==> src/rtl/fft_modulus_frame_ctrl.sv <==
// Frame-level write/read controller between an FFT modulus stream and a single-clock FIFO.
// Optional dropped-frame statistics are enabled by defining FFT_FRAME_DROP_STAT_EN.
module fft_modulus_frame_ctrl #(
  parameter int FRAME_LEN   = 1024,
  parameter int DEPTH_WIDTH = 10,
  parameter int DATA_WIDTH  = 32
) (
  input  logic                   clk,
  input  logic                   rst_n,
  input  logic                   s_valid,
  input  logic                   s_sop,
  input  logic                   s_eop,
  input  logic [DATA_WIDTH-1:0]  s_data,
  output logic                   fifo_wr_en,
  output logic [DATA_WIDTH-1:0]  fifo_wr_data,
  input  logic                   fifo_wr_full,
  input  logic [DEPTH_WIDTH:0]   fifo_wr_water_level,
  output logic                   fifo_rd_en,
  input  logic                   fifo_rd_empty,
  input  logic                   frame_req,
  output logic                   frame_rdy,
  output logic                   m_valid,
  output logic                   m_sop,
  output logic                   m_eop,
  output logic                   len_err,
  output logic [15:0]            drop_cnt
);

  localparam int CW = DEPTH_WIDTH + 1;
  localparam logic [CW-1:0] FL    = CW'(FRAME_LEN);
  localparam logic [CW-1:0] DEPTH = {1'b1, {DEPTH_WIDTH{1'b0}}};
  localparam logic [CW-1:0] ONE   = CW'(1);

  typedef enum logic [1:0] {W_IDLE, W_STORE, W_DROP} w_state_e;
  typedef enum logic       {R_IDLE, R_BURST}         r_state_e;

  w_state_e      w_state_q, w_state_d;
  r_state_e      r_state_q, r_state_d;
  logic [CW-1:0] wcnt_q, wcnt_d;
  logic [CW-1:0] rcnt_q, rcnt_d;
  logic [CW-1:0] fcnt_q, fcnt_d;
  logic          pending_q, pending_d;
  logic          frame_rdy_q, frame_rdy_d;
  logic          m_valid_q, m_valid_d;
  logic          m_sop_q, m_sop_d;
  logic          m_eop_q, m_eop_d;

  logic [CW-1:0] space;
  logic [CW-1:0] wbeat;
  logic          room;
  logic          wr_en;
  logic          err;
  logic          frame_done;
  logic          launch;

  assign space = DEPTH - fifo_wr_water_level;
  assign room  = (space >= FL);
  assign wbeat = wcnt_q + ONE;

  // Write side: admission is decided once, on the sop beat, for the whole frame.
  always_comb begin
    w_state_d  = w_state_q;
    wcnt_d     = wcnt_q;
    wr_en      = 1'b0;
    err        = 1'b0;
    frame_done = 1'b0;
    case (w_state_q)
      W_IDLE: begin
        if (s_valid && s_sop) begin
          wcnt_d = ONE;
          err    = s_eop;
          if (room) begin
            w_state_d = W_STORE;
            wr_en     = 1'b1;
          end else begin
            w_state_d = W_DROP;
          end
        end
      end
      default: begin
        if (s_valid) begin
          wr_en = (w_state_q == W_STORE);
          err   = (s_eop && (wbeat != FL)) || s_sop;
          if (wbeat == FL) begin
            w_state_d  = W_IDLE;
            wcnt_d     = '0;
            frame_done = (w_state_q == W_STORE);
          end else begin
            wcnt_d = wbeat;
          end
        end
      end
    endcase
  end

  assign fifo_wr_en   = wr_en;
  assign fifo_wr_data = s_data;
  assign len_err      = err;

  // Read side and frame bookkeeping; a store and a launch in one cycle cancel out.
  always_comb begin
    launch    = (r_state_q == R_IDLE) && pending_q && frame_rdy_q;
    pending_d = frame_req | (pending_q & ~launch);
    fcnt_d    = fcnt_q;
    if (frame_done && !launch) begin
      fcnt_d = fcnt_q + ONE;
    end else if (!frame_done && launch) begin
      fcnt_d = fcnt_q - ONE;
    end
    frame_rdy_d = (fcnt_d != '0);

    r_state_d = r_state_q;
    rcnt_d    = rcnt_q;
    case (r_state_q)
      R_IDLE: begin
        if (launch) begin
          r_state_d = R_BURST;
          rcnt_d    = ONE;
        end
      end
      default: begin
        if (rcnt_q == FL) begin
          r_state_d = R_IDLE;
          rcnt_d    = '0;
        end else begin
          rcnt_d = rcnt_q + ONE;
        end
      end
    endcase

    m_valid_d = (r_state_q == R_BURST);
    m_sop_d   = (r_state_q == R_BURST) && (rcnt_q == ONE);
    m_eop_d   = (r_state_q == R_BURST) && (rcnt_q == FL);
  end

  assign fifo_rd_en = (r_state_q == R_BURST);
  assign frame_rdy  = frame_rdy_q;
  assign m_valid    = m_valid_q;
  assign m_sop      = m_sop_q;
  assign m_eop      = m_eop_q;

  always_ff @(posedge clk or negedge rst_n) begin
    if (!rst_n) begin
      w_state_q   <= W_IDLE;
      r_state_q   <= R_IDLE;
      wcnt_q      <= '0;
      rcnt_q      <= '0;
      fcnt_q      <= '0;
      pending_q   <= 1'b0;
      frame_rdy_q <= 1'b0;
      m_valid_q   <= 1'b0;
      m_sop_q     <= 1'b0;
      m_eop_q     <= 1'b0;
    end else begin
      w_state_q   <= w_state_d;
      r_state_q   <= r_state_d;
      wcnt_q      <= wcnt_d;
      rcnt_q      <= rcnt_d;
      fcnt_q      <= fcnt_d;
      pending_q   <= pending_d;
      frame_rdy_q <= frame_rdy_d;
      m_valid_q   <= m_valid_d;
      m_sop_q     <= m_sop_d;
      m_eop_q     <= m_eop_d;
    end
  end

`ifdef FFT_FRAME_DROP_STAT_EN
  logic        drop_start;
  logic [15:0] drop_cnt_q, drop_cnt_d;

  assign drop_start = (w_state_q == W_IDLE) && (w_state_d == W_DROP);

  always_comb begin
    drop_cnt_d = drop_cnt_q;
    if (drop_start && (drop_cnt_q != 16'hFFFF)) begin
      drop_cnt_d = drop_cnt_q + 16'd1;
    end
  end

  always_ff @(posedge clk or negedge rst_n) begin
    if (!rst_n) begin
      drop_cnt_q <= '0;
    end else begin
      drop_cnt_q <= drop_cnt_d;
    end
  end

  assign drop_cnt = drop_cnt_q;
`else
  assign drop_cnt = '0;
`endif

  // FIFO flag sanity: admission control must keep these from ever firing.
  always_ff @(posedge clk) begin
    if (rst_n) begin
      assert (!(fifo_wr_en && fifo_wr_full));
      assert (!(fifo_rd_en && fifo_rd_empty));
    end
  end

endmodule

==> config.mk <==
export PLATFORM = ihp-sg13g2
export DESIGN_NAME = fft_modulus_frame_ctrl
export DESIGN_NICKNAME = d
export VERILOG_FILES = /design/src/rtl/fft_modulus_frame_ctrl.sv
export SDC_FILE = /design/constraint.sdc
export NUM_CORES = 1
export LEC_CHECK = 0
export ABC_CLOCK_PERIOD_IN_PS = 1700
export BUFFER_PORTS_ARGS = -buffer_cell sg13g2_buf_2
export CORE_AREA = 22 22 93 166
export DETAILED_ROUTE_END_ITERATION = 6
export DIE_AREA = 0 0 115 188
export PLACE_DENSITY_LB_ADDON = 0.2
export SLEW_MARGIN = 20
export SYNTH_ARGS = -nofsm -noshare
export SYNTH_HDL_FRONTEND = slang
export SYNTH_SLANG_ARGS = --single-unit
==> constraint.sdc <==
create_clock -name clk -period 1.7 [get_ports clk]
set_clock_uncertainty 0.05 [all_clocks]
set_input_delay 0.34 -clock clk [delete_from_list [all_inputs] [get_ports clk]]
set_output_delay 0.34 -clock clk [all_outputs]
set_load 0.02 [all_outputs]
; Word-level counts from Yosys, hierarchy flattened
; Index checks and enable logic that the tools add are counted.
[word_totals]
regBits = 41
input_bits = 51
word_cells = 71
[op_classes]
n_addsub = 5
order_cmp = 1
n_eq_ne = 6
mux = 27
n_bitwise = 4
n_reduce_logical = 18
[ops]
columns = cell, count
row1 = 11-bit two-way mux, 9
row2 = "11-bit by 1-bit adder with 11-bit output, second input constant", 3
row3 = "11-bit equality test, second input constant", 2
row4 = 1-bit two-way mux, 13
row5 = "11-bit by 1-bit equality test with 1-bit output, second input constant", 1
row6 = "11-bit >= comparator, second input constant", 1
row7 = "11-bit != test, second input constant", 1
row8 = 11-bit nonzero test, 1
row9 = "11-bit by 1-bit subtractor with 11-bit output, second input constant", 1
row10 = "11-bit subtractor, first input constant", 1
row11 = 2-bit two-way mux, 5
row12 = 1-bit logical AND, 8
row13 = 2-bit nonzero test, 3
row14 = 3-bit AND reduction, 1
row15 = "2-bit by 1-bit equality test with 1-bit output, second input constant", 1
row16 = 1-bit zero test, 2
row17 = 2-bit zero test, 1
row18 = "2-bit != test, second input constant", 1
row19 = 1-bit NOT, 2
row20 = 2-bit AND reduction, 1
row21 = 1-bit AND, 1
row22 = 1-bit logical OR, 1
row23 = 1-bit OR, 1

; Longest topological paths before layout
[logic_depth]
word_depth = 10
ltp_mapped = 8
depth_no_buf = 6

; Least setup slack after synthesis
; Ideal clock, no wire load.
[synth_path]
path_type = input port to flip-flop
start = in s_valid
end = reg frame_rdy_q (netlist: frame_rdy)
t_arrival_ns = 1.291
required_ns = 1.523
path_slack_ns = 0.231
path_stages = 8
path_cell_list = buf_4 -> nand2b_1 -> or3_1 -> nor3_2 -> buf_8 -> mux2_2 -> o21ai_1 -> nand3_1
[synth_between]
elab_chain_len = 7
elab_cells_between_ends = 8
cone_classes = mux: 4 / reduce/logical: 4
[synth_rtl]
columns = element, line_no
row1 = start: declaration, 10  ; input logic s_valid,
row2 = 1-bit two-way mux *, 81  ; if (s_valid) begin
row3 = 1-bit two-way mux *, 67  ; case (w_state_q)
row4 = 1-bit zero test, 107  ; end else if (!frame_done && launch) begin
row5 = 1-bit logical AND, 107
row6 = 11-bit two-way mux, 107
row7 = 11-bit two-way mux *, 105  ; if (frame_done && !launch) begin
row8 = 11-bit nonzero test *, 110  ; frame_rdy_d = (fcnt_d != '0);
row9 = net frame_rdy_d, 43  ; logic frame_rdy_q, frame_rdy_d;
row10 = end signal: assignment, 161  ; frame_rdy_q <= frame_rdy_d;
row11 = end: declaration, 43
; Mark *: on every way through the listed nets, which the timed path passes. The rest lies on a longest branch.
; A chain may end at the register's enable or synchronous reset.

; Worst setup path in the final report
[layout_path]
start = reg wcnt_q[1]
end = out len_err
[layout_between]
elab_chain_len = 6
[layout_rtl]
columns = element, line_no
row1 = start: declaration, 39  ; logic [CW-1:0] wcnt_q, wcnt_d;
row2 = start signal: assignment, 157  ; wcnt_q <= wcnt_d;
row3 = 11-bit by 1-bit adder with 11-bit output, 58  ; assign wbeat = wcnt_q + ONE;
row4 = 11-bit != test, 83  ; err = (s_eop && (wbeat != FL)) || s_sop;
row5 = 1-bit logical AND, 83
row6 = 1-bit logical OR, 83
row7 = 1-bit two-way mux, 81
row8 = 1-bit two-way mux, 67
row9 = end: declaration, 25  ; output logic len_err,
; Every way passes these cells.

==> results.txt <==
Status - completed
VDD IR max - 4.09 mV
Synth Flop Type - dfrbpq_1
Yosys warnings - 1
Overall Global Routing Usage - 0.0589
Final HPWL from detailed placement - 6.94 mm
Worst Setup End Kind - output port
Reg-to-reg endpoint - fcnt_q[5]$_DFF_PN0_
Max-fanout violation count - 0
Crit Path Category - reg -> out
Via count of the routed design - 2168
Layout area overhead - 6.09%
Top-area cell type share of the netlist area - 0.429
Vias in the first global route - 2021
Setup Viol. Count Final - 0
Critical path arrival - 1150 ps
Max Buffers Root-to-Sink - 2
CTS Sinks - 41
Final Hold Viols - 0
Leak - 329 nW
Synth area leaders - dfrbpq_1, buf_1, o21ai_1
FF-to-FF path depth - 8
Worst-Skew Late Latency - 170 ps
Routed wl Metal4 - 429 um
Beginning of the critical path - wcnt_q[1]$_DFFE_PN0P_
Power Density - 598 nW/um^2
CP Cell Sequence - nand3_1 -> nor2_2 -> nand2_1 -> o21ai_1 -> a21oi_1 -> buf_2
CP max stage cell - dfrbpq_1
Max-Slew Margin vs Limit - 0.858
Tap cells - 0
Die W - 115 um
Worst path max stage delay - 230 ps
Unique cell type count in the Yosys netlist - 38
Max Clock Freq - 0.651 GHz
First-pass GRT wire length - 13.6 mm
Synth Instances - 325
Routing usage on Metal3 - 0.0737
Seq/Total Area, Yosys - 0.429
Tcrit/Tclk final - 0.904
Post-Synthesis Mean Instance Area - 14.4 sq um
RSZ-0062 raised after global routing - no
Cell count after placement - 326
Drt wl/cell - 25.2 um
Crit path buf inv count - 1
Grt Metal4 use - 0.00258
Gpl congestion - 0.544
Launch point of the worst reg-to-reg path - wcnt_q[1]$_DFFE_PN0P_
CP Depth - 6
Die area - 21600 sq um
NumNets Final - 390
Flip-flop and latch count after synthesis - 41
Most common cell in the netlist - buf_1
Post-route setup TNS - 0 ps
TritonRoute pass-1 iters - 4
Residual DRC - 0
Clk slew on worst S/H paths - 30 ps
CTS tree - built
Grt ovf - 0
Row Count - 37
Critical Path End - len_err
Crit Path Max Fanout - 6
Routed wire length - 8.68 mm
TritonCTS buffer count - 9
Metal3 Routed Length - 3.17 mm
Die Ht - 188 um
Filler cells - 587
Final Non-Filler Cells - 344
Core area - 9870 sq um
Startpoint Class - flip-flop
Hold crit path type - reg -> reg
Post-synth top area cell - dfrbpq_1
ANT cells - 0
Initial antenna violation count - 0
Top cells by instance count after synthesis - buf_1, dfrbpq_1, nand2_1
Metal2 Track Usage GR - 0.169
First DRT Iteration DRCs - 114
Starting density of the core - 0.474
Maximum number of pins on one net before global-route repair - 9
GR peak layer - Metal2
Req. time, crit path - 1310 ps
Metal2 wire length - 5.07 mm
Remaining antenna violation count - 0
H-tree depth - 3
Crit-path leading delay family - simple AND/OR/NAND/NOR gates
CTS Hold Bufs - 0
Final Slew Violations - 0
Reg2reg setup slack - 200 ps
Top Ports - 106
IO Port Bufs - 23
Worst-margin pin slew - 356 ps
Clock root cell - buf_8
Vias/cell - 6.30
Synth Cell Area - 4680 sq um
Max-cap violations - 0
Fin crit period - 1540 ps
Ratio of cells with drive above 1 in the final layout - 0.128
-- kinds of logic after synthesis --
family	count (synthesis)	synth area share
muxes	7	0.0275
buffers and inverters	76	0.116
DFF	41	0.429
AOI/OAI and AO/OA	60	0.125
and+or+nand+nor	126	0.257
other	1	0.00155
xor gates and xnor gates	14	0.0434
-- worst register-to-register path, stage delays in order, from the launching register on --
cell and delay [ps]:
dfrbpq_1 230, nand3_1 180, buf_1 130, or2_2 170, nor3_2 140, buf_1 180, nand3_1 110, o21ai_1 80
xor2_1 130
-- state kept, by name, summed over array words and instances (netlist names) --
name        cells
fcnt_q         11
rcnt_q         11
wcnt_q         11
w_state_q       2
fifo_rd_en      1
frame_rdy       1
m_eop           1
m_sop           1
m_valid         1
pending_q       1
-- layer usage --
metal,share of wire,vias to the layer above
Metal1,-,1124
Metal2,0.58,971
Metal3,0.37,71
Metal4,0.049,2
Metal5,0.00012,-
-- cells in the final DEF (no fill, tap or decap), types with 7 or more instances in the layout --
cell      instances
o21ai_1          25
tielo            16
and2_1            7
a21oi_1          20
nor3_1            9
nand2_1          28
a22oi_1          10
nor2_1           17
nand3_1          20
buf_1            21
dfrbpq_1         41
buf_8             9
inv_1            27
xnor2_1           8
buf_2            23
-- power by group --
part,internal [mW],switching (mW)
registers,1.55,0.170
logic,0.244,0.340
clock network,0.401,0.264
total,2.20,0.775
-- how the worst min path moves through the flow --
| stage | to | startpoint | cells after the start | slack [ps] |
|---|---|---|---|---|
| after floorplan | wcnt_q[10]$_DFFE_PN0P_ | wcnt_q[10]$_DFFE_PN0P_ | 2 | 190 |
| after global placement | wcnt_q[10]$_DFFE_PN0P_ | wcnt_q[10]$_DFFE_PN0P_ | 2 | 210 |
| after detailed placement | wcnt_q[10]$_DFFE_PN0P_ | wcnt_q[10]$_DFFE_PN0P_ | 2 | 210 |
| after CTS | wcnt_q[10]$_DFFE_PN0P_ | wcnt_q[10]$_DFFE_PN0P_ | 2 | 220 |
| after global routing | pending_q$_DFF_PN0_ | frame_req | 2 | 250 |
| final | wcnt_q[10]$_DFFE_PN0P_ | wcnt_q[10]$_DFFE_PN0P_ | 2 | 220 |
-- timing repair --
action / CTS / global route
setup endpoints to repair: 0 / 1
setup buffers: 0 / 2
resized for setup: 0 / 0
-- metrics by stage --
stage | hold slack (ps) | power [mW] | utilization | setup WS [ps] | area, sq um
floorplan | 193 | 2.17 | - | 231 | 4790
global placement | 211 | 2.28 | 0.476 | 172 | 4700
detailed placement | 207 | 2.30 | 0.476 | 165 | 4700
CTS | 219 | 2.97 | 0.502 | 65.4 | 4950
global route | 255 | 3.12 | 0.503 | 60.3 | 4970
finish | 219 | 2.97 | 0.503 | 163 | 4970
-- final cells by class --
class / instances / area [sq um] / area share
clock buffers: 9 / 212 / 0.0427
clock inverters: 7 / 38.1 / 0.00767
inverters: 20 / 109 / 0.0219
multi-input cells: 207 / 2120 / 0.427
flip-flops and latches: 41 / 2010 / 0.404
tie cells: 16 / 116 / 0.0234
repair buffers: 44 / 361 / 0.0727
Note: power is estimated with default switching activity, not from simulation.
